[config.mk]
export PLATFORM = ihp-sg13g2
export DESIGN_NAME = control_dado
export DESIGN_NICKNAME = d
export VERILOG_FILES = /design/src/rtl/dado_pkg.sv /design/src/rtl/control_dado.sv
export SDC_FILE = /design/constraint.sdc
export NUM_CORES = 1
export LEC_CHECK = 0
export BUFFER_PORTS_ARGS = -buffer_cell sg13g2_buf_2
export CAP_MARGIN = 30
export CELL_PAD_IN_SITES_DETAIL_PLACEMENT = 1
export CELL_PAD_IN_SITES_GLOBAL_PLACEMENT = 1
export CORE_AREA = 30 30 93 96
export DETAILED_ROUTE_END_ITERATION = 7
export DIE_AREA = 0 0 123 126
export PLACE_DENSITY_LB_ADDON = 0.05
export SLEW_MARGIN = 20
export SYNTH_ARGS = -nofsm -noshare
export SYNTH_HDL_FRONTEND = slang
export SYNTH_SLANG_ARGS = --single-unit
[constraint.sdc]
create_clock -name clk_i -period 0.8 [get_ports clk_i]
set_input_delay 0.08 -clock clk_i [delete_from_list [all_inputs] [get_ports clk_i]]
set_output_delay 0.08 -clock clk_i [all_outputs]
set_load 0.005 [all_outputs]
[src/rtl/dado_pkg.sv]
// Shared types and defaults for the dice control stage.
package dado_pkg;

  typedef enum logic [1:0] {
    REPOSO    = 2'd0,
    CARGA     = 2'd1,
    RODANDO   = 2'd2,
    RESULTADO = 2'd3
  } estado_t;

  localparam int CARAS_DEF     = 6;
  localparam int MAX_CARGA_DEF = 31;
  localparam int CARA_W        = 3;

endpackage

[src/rtl/control_dado.sv]
// Dice control: turns button presses into counter load pulses, then spins a
// face while the throw counter drains and latches the final face.
module control_dado
  import dado_pkg::*;
#(
  parameter int CARAS     = CARAS_DEF,
  parameter int MAX_CARGA = MAX_CARGA_DEF
) (
  input  logic              clk_i,
  input  logic              rst_i,
  input  logic              clk_en_i,
  input  logic              boton_i,
  input  logic              done_i,
  output logic              iniciar_o,
  output logic              decrementar_o,
  output logic [CARA_W-1:0] cara_o,
  output logic              valido_o,
  output logic              rodando_o
);

  localparam int                CW        = $clog2(MAX_CARGA + 1);
  localparam logic [CW-1:0]     CARGA_TOP = CW'(MAX_CARGA);
  localparam logic [CARA_W-1:0] CARA_TOP  = CARA_W'(CARAS);
  localparam logic [CARA_W-1:0] CARA_UNO  = CARA_W'(1);

  estado_t           estado, estado_sig;
  logic              boton_q;
  logic              subida;
  logic [CW-1:0]     carga_cnt;
  logic [CARA_W-1:0] cara;
  logic              valido;
  logic              iniciar;

  assign subida = boton_i & ~boton_q;

  // NOTE: every output of this block gets a default first so no path leaves a
  // signal unassigned, which would otherwise infer a latch.
  always_comb begin
    estado_sig    = estado;
    iniciar       = 1'b0;
    decrementar_o = 1'b0;
    rodando_o     = 1'b0;
    unique case (estado)
      REPOSO: begin
        if (subida) estado_sig = CARGA;
      end
      CARGA: begin
        // Mealy pulse: one per tick while held, capped to protect the counter.
        iniciar = clk_en_i & boton_i & (carga_cnt < CARGA_TOP);
        if (!boton_i) estado_sig = RODANDO;
      end
      RODANDO: begin
        decrementar_o = 1'b1;
        rodando_o     = 1'b1;
        if (done_i) estado_sig = RESULTADO;
      end
      RESULTADO: begin
        if (subida) estado_sig = CARGA;
      end
      default: estado_sig = REPOSO;
    endcase
  end

  // NOTE: state registers use non-blocking assignments so every register
  // samples values from before the edge, independent of statement order.
  always_ff @(posedge clk_i) begin
    if (rst_i) begin
      estado    <= REPOSO;
      boton_q   <= 1'b0;
      carga_cnt <= '0;
      cara      <= CARA_UNO;
      valido    <= 1'b0;
    end else begin
      estado  <= estado_sig;
      boton_q <= boton_i;
      valido  <= (estado_sig == RESULTADO);

      if (estado != CARGA && estado_sig == CARGA)
        carga_cnt <= '0;
      else if (iniciar)
        carga_cnt <= carga_cnt + CW'(1);

      // The face stops on the cycle done is seen, so advances equal the load.
      if (estado == RODANDO && clk_en_i && !done_i)
        cara <= (cara == CARA_TOP) ? CARA_UNO : cara + CARA_UNO;
    end
  end

  assign iniciar_o = iniciar;
  assign cara_o    = cara;
  assign valido_o  = valido;

endmodule

[ihp-sg13g2_excerpts/config.mk]
# Some lines of ihp-sg13g2/config.mk
# The design's config.mk overrides what is set with ?=.
export DONT_USE_CELLS += \
sg13g2_lgcp_1 \
sg13g2_sighold \
sg13g2_slgcp_1 \
sg13g2_dfrbp_2
export IO_PLACER_V ?= Metal2
export IO_PLACER_H ?= Metal3
export MIN_ROUTING_LAYER    ?= Metal2
export MAX_ROUTING_LAYER    ?= Metal5
[ihp-sg13g2_excerpts/tech.lef]
# Some lines of ihp-sg13g2/lef/sg13g2_tech.lef
LAYER Metal1
  TYPE ROUTING ;
  DIRECTION HORIZONTAL ;
  PITCH 0.42 ;
  WIDTH 0.16 ;
END Metal1
LAYER Metal2
  TYPE ROUTING ;
  DIRECTION VERTICAL ;
  PITCH 0.48 ;
  WIDTH 0.20 ;
END Metal2
LAYER Metal3
  TYPE ROUTING ;
  DIRECTION HORIZONTAL ;
  PITCH 0.42 ;
  WIDTH 0.20 ;
END Metal3
LAYER Metal4
  TYPE ROUTING ;
  DIRECTION VERTICAL ;
  PITCH 0.48 ;
  WIDTH 0.20 ;
END Metal4
LAYER Metal5
  TYPE ROUTING ;
  DIRECTION HORIZONTAL ;
  PITCH 0.42 ;
  WIDTH 0.20 ;
END Metal5
# Some lines of ihp-sg13g2/lef/sg13g2_stdcell.lef
SITE CoreSite
  CLASS CORE ;
  SIZE 0.48 BY 3.78 ;
END CoreSite
[ihp-sg13g2_excerpts/setRC.tcl]
# Some lines of ihp-sg13g2/setRC.tcl
# kohm/um and pF/um, for estimates until the routed wires are extracted.
set_layer_rc -layer Metal2 -resistance 2.53519E-03 -capacitance 1.69121E-04
set_layer_rc -layer Metal3 -resistance 1.54329E-03 -capacitance 1.82832E-04
set_layer_rc -layer Metal4 -resistance 6.31424E-04 -capacitance 1.66454E-04
set_layer_rc -layer Metal5 -resistance 6.84051E-04 -capacitance 8.57431E-05
set_wire_rc -signal -resistance 2.07259E-03 -capacitance 1.73072E-04
set_wire_rc -clock -resistance 2.48603E-03 -capacitance 1.44812E-04
[ihp-sg13g2_excerpts/cells.lib]
/* An excerpt, not the whole library; the values are those that the flow read. Cells: for some kinds
   of gate, the type with the most total area after synthesis of the first run. Some cells of the
   worst setup path after layout of the first run are included. Some of that path's arcs have their
   delay table, with only the index points near the path's slews and loads. Everything else is left
   out. */
/* ihp-sg13g2/lib/sg13g2_stdcell_typ_1p20V_25C.lib */
library (sg13g2_stdcell_typ_1p20V_25C) {
  delay_model : table_lookup;
  capacitive_load_unit (1,pf);
  leakage_power_unit : "1pW";
  time_unit : "1ns";
  voltage_unit : "1V";
  nom_temperature : 25;
  nom_voltage : 1.2;
  operating_conditions (sg13g2_stdcell_typ_1p20V_25C) {
    process : 1;
    temperature : 25;
    voltage : 1.2;
  }
  lu_table_template (TIMING_DELAY_7x7ds1) {
    variable_1 : input_net_transition;
    variable_2 : total_output_net_capacitance;
  }
  cell (sg13g2_a21oi_1) {
    area : 9.072;
    cell_leakage_power : 114.477;
    pin (Y) {
      direction : "output";
      function : "!((A1*A2)+B1)";
      max_capacitance : 0.3;
    }
    pin (A1) {
      direction : "input";
      capacitance : 0.00301392;
      rise_capacitance : 0.00298592;
      fall_capacitance : 0.00304192;
    }
    pin (A2) {
      direction : "input";
      capacitance : 0.00304949;
      rise_capacitance : 0.00309582;
      fall_capacitance : 0.00300316;
    }
    pin (B1) {
      direction : "input";
      capacitance : 0.00287829;
      rise_capacitance : 0.0029488;
      fall_capacitance : 0.00280779;
    }
  }
  cell (sg13g2_and2_1) {
    area : 9.072;
    cell_leakage_power : 137.61;
    pin (X) {
      direction : "output";
      function : "(A*B)";
      max_capacitance : 0.3;
      timing () {
        related_pin : "A";
        timing_sense : positive_unate;
        timing_type : combinational;
        cell_rise (TIMING_DELAY_7x7ds1) {
          index_1 ("0.0186, 0.0966");
          index_2 ("0.001, 0.0234, 0.039");
          values ( \
            "0.0662975, 0.135082, 0.178785", \
            "0.0984872, 0.168245, 0.211872" \
          );
        }
      }
    }
    pin (A) {
      direction : "input";
      capacitance : 0.00254256;
      rise_capacitance : 0.00254437;
      fall_capacitance : 0.00254074;
    }
    pin (B) {
      direction : "input";
      capacitance : 0.00253612;
      rise_capacitance : 0.0025895;
      fall_capacitance : 0.00248274;
    }
  }
  cell (sg13g2_and2_2) {
    area : 10.8864;
    pin (X) {
      direction : "output";
      function : "(A*B)";
      max_capacitance : 0.6;
      timing () {
        related_pin : "A";
        timing_sense : positive_unate;
        timing_type : combinational;
        cell_rise (TIMING_DELAY_7x7ds1) {
          index_1 ("0.0186, 0.0966");
          index_2 ("0.001, 0.0468");
          values ( \
            "0.0820807, 0.159907", \
            "0.118442, 0.19711" \
          );
        }
      }
    }
    pin (A) {
      direction : "input";
      capacitance : 0.00253864;
      rise_capacitance : 0.00254264;
      fall_capacitance : 0.00253463;
    }
    pin (B) {
      direction : "input";
      capacitance : 0.00255322;
      rise_capacitance : 0.00261141;
      fall_capacitance : 0.00249503;
    }
  }
  cell (sg13g2_buf_2) {
    area : 9.072;
    pin (X) {
      direction : "output";
      function : "A";
      max_capacitance : 0.6;
      timing () {
        related_pin : "A";
        timing_sense : positive_unate;
        timing_type : combinational;
        cell_rise (TIMING_DELAY_7x7ds1) {
          index_1 ("0.0186, 0.0966");
          index_2 ("0.001, 0.0468");
          values ( \
            "0.0560683, 0.126202", \
            "0.0935084, 0.164723" \
          );
        }
      }
    }
    pin (A) {
      direction : "input";
      capacitance : 0.00261926;
      rise_capacitance : 0.002663;
      fall_capacitance : 0.00257552;
    }
  }
  cell (sg13g2_dfrbpq_1) {
    area : 48.9888;
    cell_leakage_power : 510.516;
    pin (Q) {
      direction : "output";
      function : "IQ";
      max_capacitance : 0.3;
    }
    pin (CLK) {
      direction : "input";
      capacitance : 0.00276968;
      rise_capacitance : 0.00296935;
      fall_capacitance : 0.00253673;
    }
    pin (D) {
      direction : "input";
      capacitance : 0.00141962;
      rise_capacitance : 0.00140953;
      fall_capacitance : 0.00142972;
    }
    pin (RESET_B) {
      direction : "input";
      capacitance : 0.00508666;
      rise_capacitance : 0.00509659;
      fall_capacitance : 0.00507838;
    }
    ff (IQ,IQN) {
      clear : "RESET_B'";
      clocked_on : "CLK";
      next_state : "D";
    }
  }
  cell (sg13g2_dfrbpq_2) {
    area : 50.8032;
    pin (Q) {
      direction : "output";
      function : "IQ";
      max_capacitance : 0.6;
      timing () {
        related_pin : "CLK";
        timing_sense : non_unate;
        timing_type : rising_edge;
        cell_rise (TIMING_DELAY_7x7ds1) {
          index_1 ("0.0186, 0.0966, 0.174");
          index_2 ("0.001, 0.0468");
          values ( \
            "0.167479, 0.239245", \
            "0.205028, 0.276785", \
            "0.230715, 0.302456" \
          );
        }
      }
    }
    pin (CLK) {
      direction : "input";
      capacitance : 0.00277906;
      rise_capacitance : 0.00297907;
      fall_capacitance : 0.00254571;
    }
    pin (D) {
      direction : "input";
      capacitance : 0.00142328;
      rise_capacitance : 0.00141333;
      fall_capacitance : 0.00143324;
    }
    pin (RESET_B) {
      direction : "input";
      capacitance : 0.00513072;
      rise_capacitance : 0.00514108;
      fall_capacitance : 0.00512209;
    }
    ff (IQ,IQN) {
      clear : "RESET_B'";
      clocked_on : "CLK";
      next_state : "D";
    }
  }
  cell (sg13g2_nor2b_2) {
    area : 12.7008;
    pin (Y) {
      direction : "output";
      function : "!(A+!B_N)";
      max_capacitance : 0.6;
      timing () {
        related_pin : "B_N";
        timing_sense : positive_unate;
        timing_type : combinational;
        cell_rise (TIMING_DELAY_7x7ds1) {
          index_1 ("0.0186, 0.0966");
          index_2 ("0.001, 0.0468, 0.078");
          values ( \
            "0.0785573, 0.213982, 0.30378", \
            "0.116584, 0.252127, 0.34221" \
          );
        }
      }
    }
    pin (A) {
      direction : "input";
      capacitance : 0.00567165;
      rise_capacitance : 0.00582798;
      fall_capacitance : 0.00551533;
    }
    pin (B_N) {
      direction : "input";
      capacitance : 0.00268047;
      rise_capacitance : 0.00272502;
      fall_capacitance : 0.00263592;
    }
  }
  cell (sg13g2_nor3_1) {
    area : 9.072;
    cell_leakage_power : 95.0841;
    pin (Y) {
      direction : "output";
      function : "!(A+B+C)";
      max_capacitance : 0.3;
    }
    pin (A) {
      direction : "input";
      capacitance : 0.00301098;
      rise_capacitance : 0.00297013;
      fall_capacitance : 0.00305182;
    }
    pin (B) {
      direction : "input";
      capacitance : 0.00302226;
      rise_capacitance : 0.00301265;
      fall_capacitance : 0.00303188;
    }
    pin (C) {
      direction : "input";
      capacitance : 0.00289876;
      rise_capacitance : 0.00297618;
      fall_capacitance : 0.00282134;
    }
  }
}
### The excerpt's cells in the synthesized netlist of the first run

Instances and area:

| cell type | number | total area (µm²) |
|---|---|---|
| dfrbpq_1 | 12 | 587.9 |
| a21oi_1 | 6 | 54.4 |
| and2_1 | 6 | 54.4 |
| nor3_1 | 6 | 54.4 |
| nor2b_2 | 1 | 12.7 |
| types not in the excerpt (20) | 34 | 339.3 |
| all cells | 65 | 1103.1 |

### Slew, load and delay along the final worst setup path of the first run

Loads are pin plus wire capacitance. Wire resistance can move a delay away from a plain table lookup.

| launch | value |
|---|---|
| path type | register to output |
| clock arrival at the launching flip-flop | 0.1685 ns |

Arc by arc:

| cell type | arc | transitions | input wire delay (ns) | slew at the input (ns) | fanout | load capacitance (pF) | arc delay (ns) | arrival at the output (ns) |
|---|---|---|---|---|---|---|---|---|
| dfrbpq_2 | CLK -> Q | rise -> rise | 0.0000 | 0.0698 | 2 | 0.0083 | 0.2036 | 0.3721 |
| nor2b_2 | B_N -> Y | rise -> rise | 0.0001 | 0.0319 | 3 | 0.0126 | 0.1194 | 0.4916 |
| and2_2 | A -> X | rise -> rise | 0.0001 | 0.0720 | 2 | 0.0107 | 0.1236 | 0.6153 |
| and2_1 | A -> X | rise -> rise | 0.0002 | 0.0407 | 1 | 0.0034 | 0.0826 | 0.6981 |
| buf_2 | A -> X | rise -> rise | 0.0000 | 0.0279 | 1 | 0.0082 | 0.0716 | 0.7697 |

| end of the path | value |
|---|---|
| data arrival time | 0.7698 ns |
| data required time | 0.7200 ns |
| path slack | -0.0498 ns |

==> results of run 1 <==
==> metal layers <==
metal | up-vias | share of wire | routed length, um
Metal1 | 307 | - | -
Metal2 | 245 | 0.57 | 1320
Metal3 | 2 | 0.42 | 980
Metal4 | 0 | 0.0022 | 5
Metal5 | - | 0 | 0
==> cell families after synthesis <==
group,synth area share
simple gates,0.311
flops,0.533
compound gates,0.0888
buf+inv,0.0477
xor+xnor,0.0132
other cells,0.00658
==> critical path, stage by stage, from the launching register on <==
cell and delay (ns):
dfrbpq_2 0.20, nor2b_2 0.12, and2_2 0.12, and2_1 0.08, buf_2 0.07
==> stage by stage <==
stage | hold WS [ns] | power [mW]
2_1_floorplan | 0.133 | 0.877
3_3_place_gp | 0.265 | 0.907
3_5_place_dp | 0.266 | 0.906
4_1_cts | 0.0759 | 1.13
5_1_grt | 0.0891 | 1.17
6_report | 0.0899 | 1.13
==> placed cells by master, fill, tap and decap left out, types with 2 or more instances in the layout <==
| master | Yosys | layout |
|---|---|---|
| buf_4 | 0 | 2 |
| dfrbpq_2 | 0 | 3 |
| tiehi | 1 | 12 |
| nand3_1 | 2 | 2 |
| buf_2 | 0 | 20 |
| nor2_1 | 3 | 3 |
| and2_1 | 6 | 5 |
| nor2b_2 | 1 | 3 |
| nor3_2 | 1 | 6 |
| inv_1 | 4 | 4 |
| o21ai_1 | 2 | 2 |
| buf_1 | 1 | 11 |
| a21oi_2 | 0 | 2 |
| nand2b_1 | 4 | 4 |
| nand4_1 | 3 | 3 |
| dfrbpq_1 | 12 | 9 |
| a21oi_1 | 6 | 4 |
==> final cells by class <==
| type | instances | area share |
|---|---|---|
| clock buffers | 4 | 0.0227 |
| repair buffers | 29 | 0.168 |
| tie cells | 12 | 0.0573 |
| multi-input cells | 46 | 0.347 |
| flip-flops and latches | 12 | 0.390 |
| inverters | 4 | 0.0143 |
==> flip-flops by register name, indices dropped and copies added (netlist names) <==
| register | flops |
|---|---|
| carga_cnt | 5 |
| cara_o | 3 |
| estado | 2 |
| boton_q | 1 |
| valido_o | 1 |
==> where the power goes <==
group | total, mW | switching (mW) | internal (mW)
logic | 0.0915 | 0.0474 | 0.0442
registers | 0.820 | 0.00673 | 0.814
clock network | 0.215 | 0.126 | 0.0891
==> worst paths after layout <==
check	cells after the start	slack, ns	end
max reg2reg	5	-0.04	carga_cnt[1]$_SDFFE_PP0P_
max	4	-0.05	iniciar_o
min	2	0.09	boton_q$_SDFF_PP0_
min reg2reg	2	0.34	cara_o[1]$_SDFFE_PP0P_
==> repair_timing <==
item,CTS,global route
pin swaps,8,12
gates resized for setup,13,10
endpoints found under the setup margin,11,12
setup buffers,4,5
==> key figures, run 1 <==
Min path
  – HP Class: in -> reg
  – Hold_sp: rst_i

Clock tree
  – Max clock buf depth: 2
  – Clock buffer count from CTS: 3
  – H-tree depth: 1
  – CTS tree: built
  – Root Driver: buf_2
  – Later-pin clock latency in the skew report: 0.17 ns
  – Post-CTS Hold Fix Bufs: 0
  – CTS Sinks: 12
  – CTS clk-pin slew, worst paths: roughly 0.070 ns

Place
  – # port buffers: 11
  – Final HPWL DP: ~1700 um
  – Pre-CTS setup slack: -0.0397 ns
  – Post-DP Area: roughly 0.0013 sq mm
  – Dpl cells: between 90 and 100
  – GP Congestion: 0.479

Timing
  – Max Clk Rate: approximately 1200 MHz
  – Max Slew Vio Count: 0
  – Finish-stage setup viols: 7
  – Final hold vios: 0
  – Pins over their fanout limit: 0
  – Part of the cycle the worst path needs: 1.06
  – RSZ-0062 raised after global routing: yes
  – Slew HR: 0.938
  – Fin worst setup slack: -0.0498 ns
  – Setup Skew: 0.000455 ns
  – Worst-Margin Slew: 0.156 ns
  – Setup TNS: -0.216 ns
  – Tmin final: 0.850 ns

Global routing
  – Largest net degree at the start of global routing: 8
  – GRT Util Overall: 0.0207
  – First-pass GRT wire length: 3550 um
  – Routing usage on Metal4: 0
  – Vias in the first global route: around 600
  – Global route hottest layer: Metal2
  – Metal3 Track Usage GR: 0.0338
  – GRT Metal2 Usage: 0.0511
  – Antenna violations before repair: 0
  – Grt ovf: 0

Floorplan
  – Die area: 0.0155 sq mm
  – Tapcell Cnt: 0
  – Initial core utilization: 0.275
  – Die height: between 100 and 150 um
  – Io pins: 12
  – Core Region: 0.00401 sq mm
  – Die Width: 123 um
  – Cell Rows: 17

Worst setup path
  – Worst EP arrival: around 0.77 ns
  – Critical Path RT: around 0.72 ns
  – Startpoint Class: register
  – CP Class: reg -> out
  – FF-to-FF Start: estado[0]$_SDFF_PP0_
  – Worst setup path start: estado[0]$_SDFF_PP0_
  – Crit end category: primary output
  – Crit-path max FO: 3

Route
  – Antenna-violating nets left: 0
  – Wire per inst: 21.6 um
  – Via count: between 500 and 600
  – Avg Vias per Cell: about 5.2
  – DRC Markers: 0
  – DR pass1 iterations: 4
  – 1st-iter DRT viols: 16
  – Post-Route WL: approximately 2300 um

Final layout
  – Fin nets: approximately 110
  – ANT cells: 0
  – Share of cells above drive strength 1: 0.374
  – Final Cell Area: ~0.0015 sq mm
  – Area Overhead vs Synth: 37.8%
  – Sequential standard cell area: a little under 600 sq um
  – Fin util: 0.379
  – Multi-input gate area: 528 sq um
  – Layout Cells excl Fill: roughly 110
  – Fillcell total: about 310

Synth
  – Top-count cell post-synth: dfrbpq_1
  – Post-synth top area cell: dfrbpq_1
  – Cells after synthesis: 65
  – Most instantiated cells after synthesis: dfrbpq_1 (12), a21oi_1 (6), and2_1 (6), nor3_1 (6)
  – Mapped cell area: 0.00110 sq mm
  – Largest cells by area after synthesis: dfrbpq_1 (53%), a21oi_1 (4.9%), and2_1 (4.9%)
  – Register area share after synthesis: 0.533
  – Yosys reg bits: 12
  – YS warnings: 1
  – Avg Cell Area, Syn: 17.0 sq um
  – Yosys top cell area share: 0.533
  – Netlist cell types: 25
  – Top FF cell, synth: dfrbpq_1

Run
  – Max_cap viols: 0

Pwr
  – Peak supply drop: 4.86 mV
  – PD cells: between 700 and 800 mW/mm^2
  – Leakage: 149 nW

Status
  – Outcome: finished with violations
  – Failing checks: setup timing
(Power assumes the default switching activity.)
==> inputs of run 2 (changes only) <==
==> constraint.sdc (replaced) <==
create_clock -name clk_i -period 0.8 [get_ports clk_i]
set_input_delay 0 -clock clk_i [delete_from_list [all_inputs] [get_ports clk_i]]
set_output_delay 0 -clock clk_i [all_outputs]
set_load 0.005 [all_outputs]
==> run 2 against run 1 <==
  * The flow still finishes with violations (setup timing)
  * Worst hold slack got worse by 0.067 ns
  * Flip-flop and latch count unchanged
  * Combinational power decreased by 4.3%
  * Count of clock-buffer cells in the layout unchanged
  * Fmax increased by 1.8%
  * Setup slack improved by 0.015 ns
  * Via count increased by 0.90%
  * Critical path type is now reg -> reg
  * Critical endpoint is now carga_cnt[1]$_SDFFE_PP0P_
  * Highest routed layer unchanged
==> key figures, run 2 (synthesized netlist as in run 1, its figures left out) <==
Status
  – Outcome: finished with violations
  – Failing checks: setup timing

Floorplan
  – Io pins: 12 (unchanged)
  – Core Region: 0.00401 sq mm (unchanged)
  – Die height: 126 um (unchanged)
  – Cell Rows: 17 (unchanged)
  – Initial core utilization: 0.275 (unchanged)
  – Die Width: 123 um (unchanged)
  – Die area: 0.0155 sq mm (unchanged)
  – Tapcell Cnt: 0 (unchanged)

Worst setup path
  – CP max stage cell: dfrbpq_2
  – Startpoint Class: register
  – CP Class: reg -> reg
  – Critical Path RT: 0.87 ns (+0.15 ns)
  – CP delay by family, top: simple AND/OR/NAND/NOR gates
  – Crit path cell chain: nor2b_2 > and2_2 > buf_1 > and4_1 > nor3_1
  – Buffers & Inverters on Critical Path: 1 (unchanged)
  – Worst EP arrival: 0.90 ns (+0.13 ns)
  – Crit-path max FO: 4 (+1)
  – Crit end category: register
  – Critical Path Max Stage Delay: 0.20 ns (about the same)

Final layout
  – Share of cells above drive strength 1: 0.290 (-0.0841)
  – Largest register by flop count: carga_cnt
  – Largest register FFs: 5 (unchanged)
  – Most frequent cells in the layout: buf_2 (16), buf_1 (15), tiehi (12), dfrbpq_1 (10)
  – Commonest non-fill, non-tap cell in the layout: buf_2
  – Fin nets: 113 (unchanged)
  – Area Overhead vs Synth: 35.0%
  – Final Cell Area: 0.00149 sq mm (-2.0%)
  – ANT cells: 0 (unchanged)

Place
  – Pre-CTS setup slack: -0.0513 ns (-0.0117 ns)
  – # port buffers: 11 (unchanged)
  – Post-DP Area: 0.00133 sq mm (+0.96%)
  – GP Congestion: 0.478 (about the same)
  – Final HPWL DP: 1700 um (+0.36%)

Clock tree
  – CTS clk-pin slew, worst paths: 0.07 ns (about the same)
  – CTS tree: built
  – Later-pin clock latency in the skew report: 0.17 ns (about the same)
  – CTS Sinks: 12 (unchanged)
  – Max clock buf depth: 2 (unchanged)
  – H-tree depth: 1 (unchanged)
  – Clock buffer count from CTS: 3 (unchanged)
  – Root Driver: buf_2

Timing
  – RSZ-0062 raised after global routing: yes
  – Final hold vios: 0 (unchanged)
  – Min Hold Slack: 0.0226 ns (-0.0673 ns)
  – Part of the cycle the worst path needs: 1.04 (-0.0189)
  – Setup TNS: -0.131 ns (+0.0848 ns)
  – Max Clk Rate: 1200 MHz (+1.8%)
  – Setup Skew: 0.00285 ns (+0.00239 ns)
  – Tmin final: 0.835 ns (-0.0152 ns)
  – Worst-Margin Slew: 0.144 ns (-0.0125 ns)
  – Pins over their fanout limit: 0 (unchanged)
  – Fin worst setup slack: -0.0347 ns (+0.0152 ns)
  – Slew HR: 0.943 (+0.00498)
  – Finish-stage setup viols: 7 (unchanged)
  – Max Slew Vio Count: 0 (unchanged)

Pwr
  – PD cells: 755 mW/mm^2 (+1.8%)
  – Leakage: 154 nW (+3.5%)
  – Peak supply drop: 7.54 mV (+55%)
  – Overall Power: 1.12 mW (-0.24%)

Route
  – DR pass1 iterations: 4 (unchanged)
  – 1st-iter DRT viols: 12 (-4)
  – Metal4 WL: 35 um (+600%)
  – Avg Vias per Cell: 5.22 (+0.90%)
  – Via count: 559 (+0.90%)
  – DRC Markers: 0 (unchanged)
  – Post-Route WL: 2250 um (-2.6%)
  – Highest Signal Layer: Metal4
  – Metal2 WL: 1260 um (-4.6%)
  – Antenna-violating nets left: 0 (unchanged)
  – WL Metal3: 951 um (-3.0%)
  – Wire per inst: 21.0 um (-2.6%)

Global routing
  – GRT Util Overall: 0.0209 (+0.000258)
  – Vias in the first global route: 603 (-0.17%)
  – Grt ovf: 0 (unchanged)
  – Antenna violations before repair: 0 (unchanged)
  – First-pass GRT wire length: 3570 um (+0.62%)
  – Largest net degree at the start of global routing: 8 (unchanged)

Run
  – Max_cap viols: 0 (unchanged)

Min path
  – HP Class: in -> reg
run 2: timing repair:
item | CTS | global route
hold endpoints to repair | 2 | 0
pin swaps | 5 | 5
setup endpoints to repair | 10 | 10
hold buffers | 1 | 0
resized for setup | 6 | 7
setup buffers | 6 | 1
run 2: power by group:
part | internal, mW | switching [mW] | total [mW]
registers | 0.813 | 0.00613 | 0.819
clock network | 0.0892 | 0.129 | 0.218
logic | 0.0430 | 0.0446 | 0.0876
total | 0.945 | 0.179 | 1.12
run 2: final timing paths:
kind | start | end | slack [ns] | cells after the start
setup / recovery | estado[0]$_SDFF_PP0_ | carga_cnt[1]$_SDFFE_PP0P_ | -0.03 | 5
hold reg to reg | carga_cnt[2]$_SDFFE_PP0P_ | carga_cnt[2]$_SDFFE_PP0P_ | 0.35 | 2
setup reg to reg | estado[0]$_SDFF_PP0_ | carga_cnt[1]$_SDFFE_PP0P_ | -0.03 | 5
hold / removal | boton_i | boton_q$_SDFF_PP0_ | 0.02 | 3
run 2: stage by stage:
stage / utilization / cells
CTS: 0.362 / 106
finish: 0.371 / 107
global route: 0.371 / 107
global placement: 0.333 / 95
detailed placement: 0.333 / 95
floorplan: - / 76
run 2: layout make-up:
type | count | area [sq um]
fillers | 296 | 2520
flip-flops and latches | 12 | 591
multi-input cells | 46 | 504
repair buffers | 29 | 250
tie cells | 12 | 87.1
clock buffers | 4 | 34.5
inverters | 4 | 21.8
run 2: routing by layer:
| metal | global-route usage | vias to the layer above |
|---|---|---|
| Metal1 | - | 309 |
| Metal2 | 0.0526 | 239 |
| Metal3 | 0.0335 | 11 |
| Metal4 | 0 | 0 |
| Metal5 | 0 | - |
run 2: worst reg2reg max path: stages (launching register included):
cell and delay (ns):
dfrbpq_2 0.20, nor2b_2 0.12, and2_2 0.12, buf_1 0.10
and4_1 0.15, nor3_1 0.04
==> inputs of run 3 (changes only) <==
--- a/config.mk
+++ b/config.mk
@@ -14,3 +14,4 @@
 export DIE_AREA = 0 0 123 126
-export PLACE_DENSITY_LB_ADDON = 0.05
+export PLACE_DENSITY = 0.53
+export SKIP_CTS_REPAIR_TIMING = 1
 export SLEW_MARGIN = 20
==> constraint.sdc (replaced) <==
create_clock -name clk_i -period 0.8 [get_ports clk_i]
set_input_delay 0.08 -clock clk_i [delete_from_list [all_inputs] [get_ports clk_i]]
set_output_delay 0.08 -clock clk_i [all_outputs]
set_load 0.005 [all_outputs]
==> run 3 against run 2 <==
  * The flow still finishes with violations (setup timing)
  * Sequential power about the same
  * Cell count shrank 1.9%
  * Critical path depth shrank 1
  * Clock skew up 0.0029 ns
  * Clock power is essentially flat
  * Flip-flop and latch count unchanged
  * Critical path type is now reg -> out
==> key figures, run 3 (synthesized netlist as in run 1, its figures left out) <==
Worst setup path
  – Buffers & Inverters on Critical Path: 1 (unchanged)
  – Startpoint Class: register
  – R2r setup slk: -0.06 ns (-0.03 ns)
  – CP delay by family, top: simple AND/OR/NAND/NOR gates
  – Critical Path Max Stage Delay: 0.20 ns (about the same)
  – CP max stage cell: dfrbpq_2
  – Crit end category: primary output
  – Crit-path max FO: 4 (unchanged)
  – Worst EP arrival: 0.78 ns (-0.12 ns)
  – Critical Path RT: 0.72 ns (-0.15 ns)
  – Crit path cell chain: nor2b_2 > and2_2 > and2_1 > buf_2
  – CP Class: reg -> out

Status
  – Outcome: finished with violations
  – Failing checks: setup timing

Final layout
  – Area Overhead vs Synth: 31.4%
  – Commonest non-fill, non-tap cell in the layout: buf_2
  – Largest register by flop count: carga_cnt
  – Most frequent cells in the layout: buf_2 (18), buf_1 (13), tiehi (12), dfrbpq_1 (7)
  – Final Cell Area: 0.00145 sq mm (-2.7%)
  – Share of cells above drive strength 1: 0.295 (+0.00552)
  – Fin util: 0.362 (-0.00995)
  – Fin nets: 111 (-1.8%)
  – Fillcell total: 307 (+3.7%)
  – Largest register FFs: 5 (unchanged)
  – ANT cells: 0 (unchanged)

Timing
  – Final hold vios: 0 (unchanged)
  – Tmin final: 0.860 ns (+0.0254 ns)
  – Pins over their fanout limit: 0 (unchanged)
  – Fin worst setup slack: -0.0601 ns (-0.0254 ns)
  – Worst-Margin Slew: 0.137 ns (-0.00661 ns)
  – Setup Skew: 0.00576 ns (+0.00291 ns)
  – RSZ-0062 raised after global routing: yes
  – Part of the cycle the worst path needs: 1.08 (+0.0317)
  – Max Slew Vio Count: 0 (unchanged)
  – Max Clk Rate: 1160 MHz (-3.0%)
  – Finish-stage setup viols: 10 (+3)
  – Slew HR: 0.945 (+0.00263)

Global routing
  – Grt ovf: 0 (unchanged)
  – First-pass GRT wire length: 3080 um (-14%)
  – Vias in the first global route: 501 (-17%)
  – GRT Util Overall: 0.0186 (-0.00232)
  – Largest net degree at the start of global routing: 8 (unchanged)
  – Antenna violations before repair: 0 (unchanged)

Floorplan
  – Die height: 126 um (unchanged)
  – Cell Rows: 17 (unchanged)
  – Die area: 0.0155 sq mm (unchanged)
  – Tapcell Cnt: 0 (unchanged)
  – Core Region: 0.00401 sq mm (unchanged)
  – Initial core utilization: 0.275 (unchanged)
  – Die Width: 123 um (unchanged)
  – Io pins: 12 (unchanged)

Clock tree
  – Max clock buf depth: 2 (unchanged)
  – CTS Sinks: 12 (unchanged)
  – Clock buffer count from CTS: 3 (unchanged)
  – CTS clk-pin slew, worst paths: 0.07 ns (about the same)
  – Root Driver: buf_2
  – CTS tree: built
  – H-tree depth: 1 (unchanged)
  – Later-pin clock latency in the skew report: 0.17 ns (about the same)

Route
  – Metal4 WL: 11 um (-69%)
  – Via count: 516 (-7.7%)
  – 1st-iter DRT viols: 18 (+6)
  – Antenna-violating nets left: 0 (unchanged)
  – Metal2 WL: 1290 um (+2.5%)
  – Wire per inst: 20.4 um (-2.6%)
  – WL Metal3: 843 um (-11%)
  – DRC Markers: 0 (unchanged)
  – DR pass1 iterations: 3 (-1)
  – Post-Route WL: 2150 um (-4.5%)
  – Avg Vias per Cell: 4.91 (-5.9%)

Pwr
  – Leakage: 153 nW (-0.68%)
  – Peak supply drop: 4.57 mV (-39%)
  – PD cells: 770 mW/mm^2 (+2.0%)

Place
  – Final HPWL DP: 1650 um (-3.5%)
  – # port buffers: 11 (unchanged)
  – Post-DP Area: 0.00133 sq mm (-0.27%)
  – Pre-CTS setup slack: -0.0279 ns (+0.0234 ns)
  – GP Congestion: 0.476 (-0.46%)

Run
  – Max_cap viols: 0 (unchanged)

Min path
  – HP Class: in -> reg
==> run 3: cell count changes in the layout (fill, tap and decap cells not counted) <==
cell	delta
buf_2	+2
dlygate4sd3_1	-1
nor2b_1	+2
buf_1	-2
nor2b_2	-2
nand2_2	-1
dfrbpq_2	+3
nor3_1	+1
dfrbpq_1	-3
nor3_2	-1
buf_4	-1
nand2_1	+1
==> run 3: worst register-to-register path, delay by kind of cell, from the launching register on <==
family	cells	stage delay (ns)
DFF	1	0.20
buffers and inverters	1	0.10
and+or+nand+nor	4	0.44
==> run 3: worst paths after layout <==
kind,depth (start not counted),startpoint,endpoint
worst min-delay path,2,rst_i,boton_q$_SDFF_PP0_
worst max-delay path,4,estado[0]$_SDFF_PP0_,iniciar_o
worst min register to register,2,carga_cnt[2]$_SDFFE_PP0P_,carga_cnt[2]$_SDFFE_PP0P_
worst max register to register,5,estado[0]$_SDFF_PP0_,carga_cnt[1]$_SDFFE_PP0P_
==> run 3: power by group <==
part	switching [mW]	internal [mW]
combinational	0.0419	0.0385
clock	0.127	0.0891
sequential	0.00587	0.814
total	0.174	0.942
==> run 3: layout make-up <==
class,instances,area (sq um),area share
Clock buffer,4,34.5,0.0238
Inverter,4,21.8,0.0150
Multi-Input combinational cell,46,486,0.335
Sequential cell,12,597,0.412
Tie cell,12,87.1,0.0601
Timing Repair Buffer,27,223,0.154
==> run 3: layer usage <==
metal | GRT usage | vias to the layer above | part of all wire
Metal1 | - | 303 | -
Metal2 | 0.0493 | 209 | 0.60
Metal3 | 0.0279 | 4 | 0.39
Metal4 | 0 | 0 | 0.0051
Metal5 | 0 | - | 0
==> run 3: stage by stage <==
step | instances | hold WS, ns | power [mW] | setup TNS [ns]
2_1_floorplan | 76 | 0.133 | 0.877 | 0
3_3_place_gp | 95 | 0.268 | 0.909 | -0.0393
3_5_place_dp | 95 | 0.266 | 0.909 | -0.0301
4_1_cts | 99 | 0.0668 | 1.12 | -0.348
5_1_grt | 105 | 0.0677 | 1.16 | -0.827
6_report | 105 | 0.0734 | 1.12 | -0.291
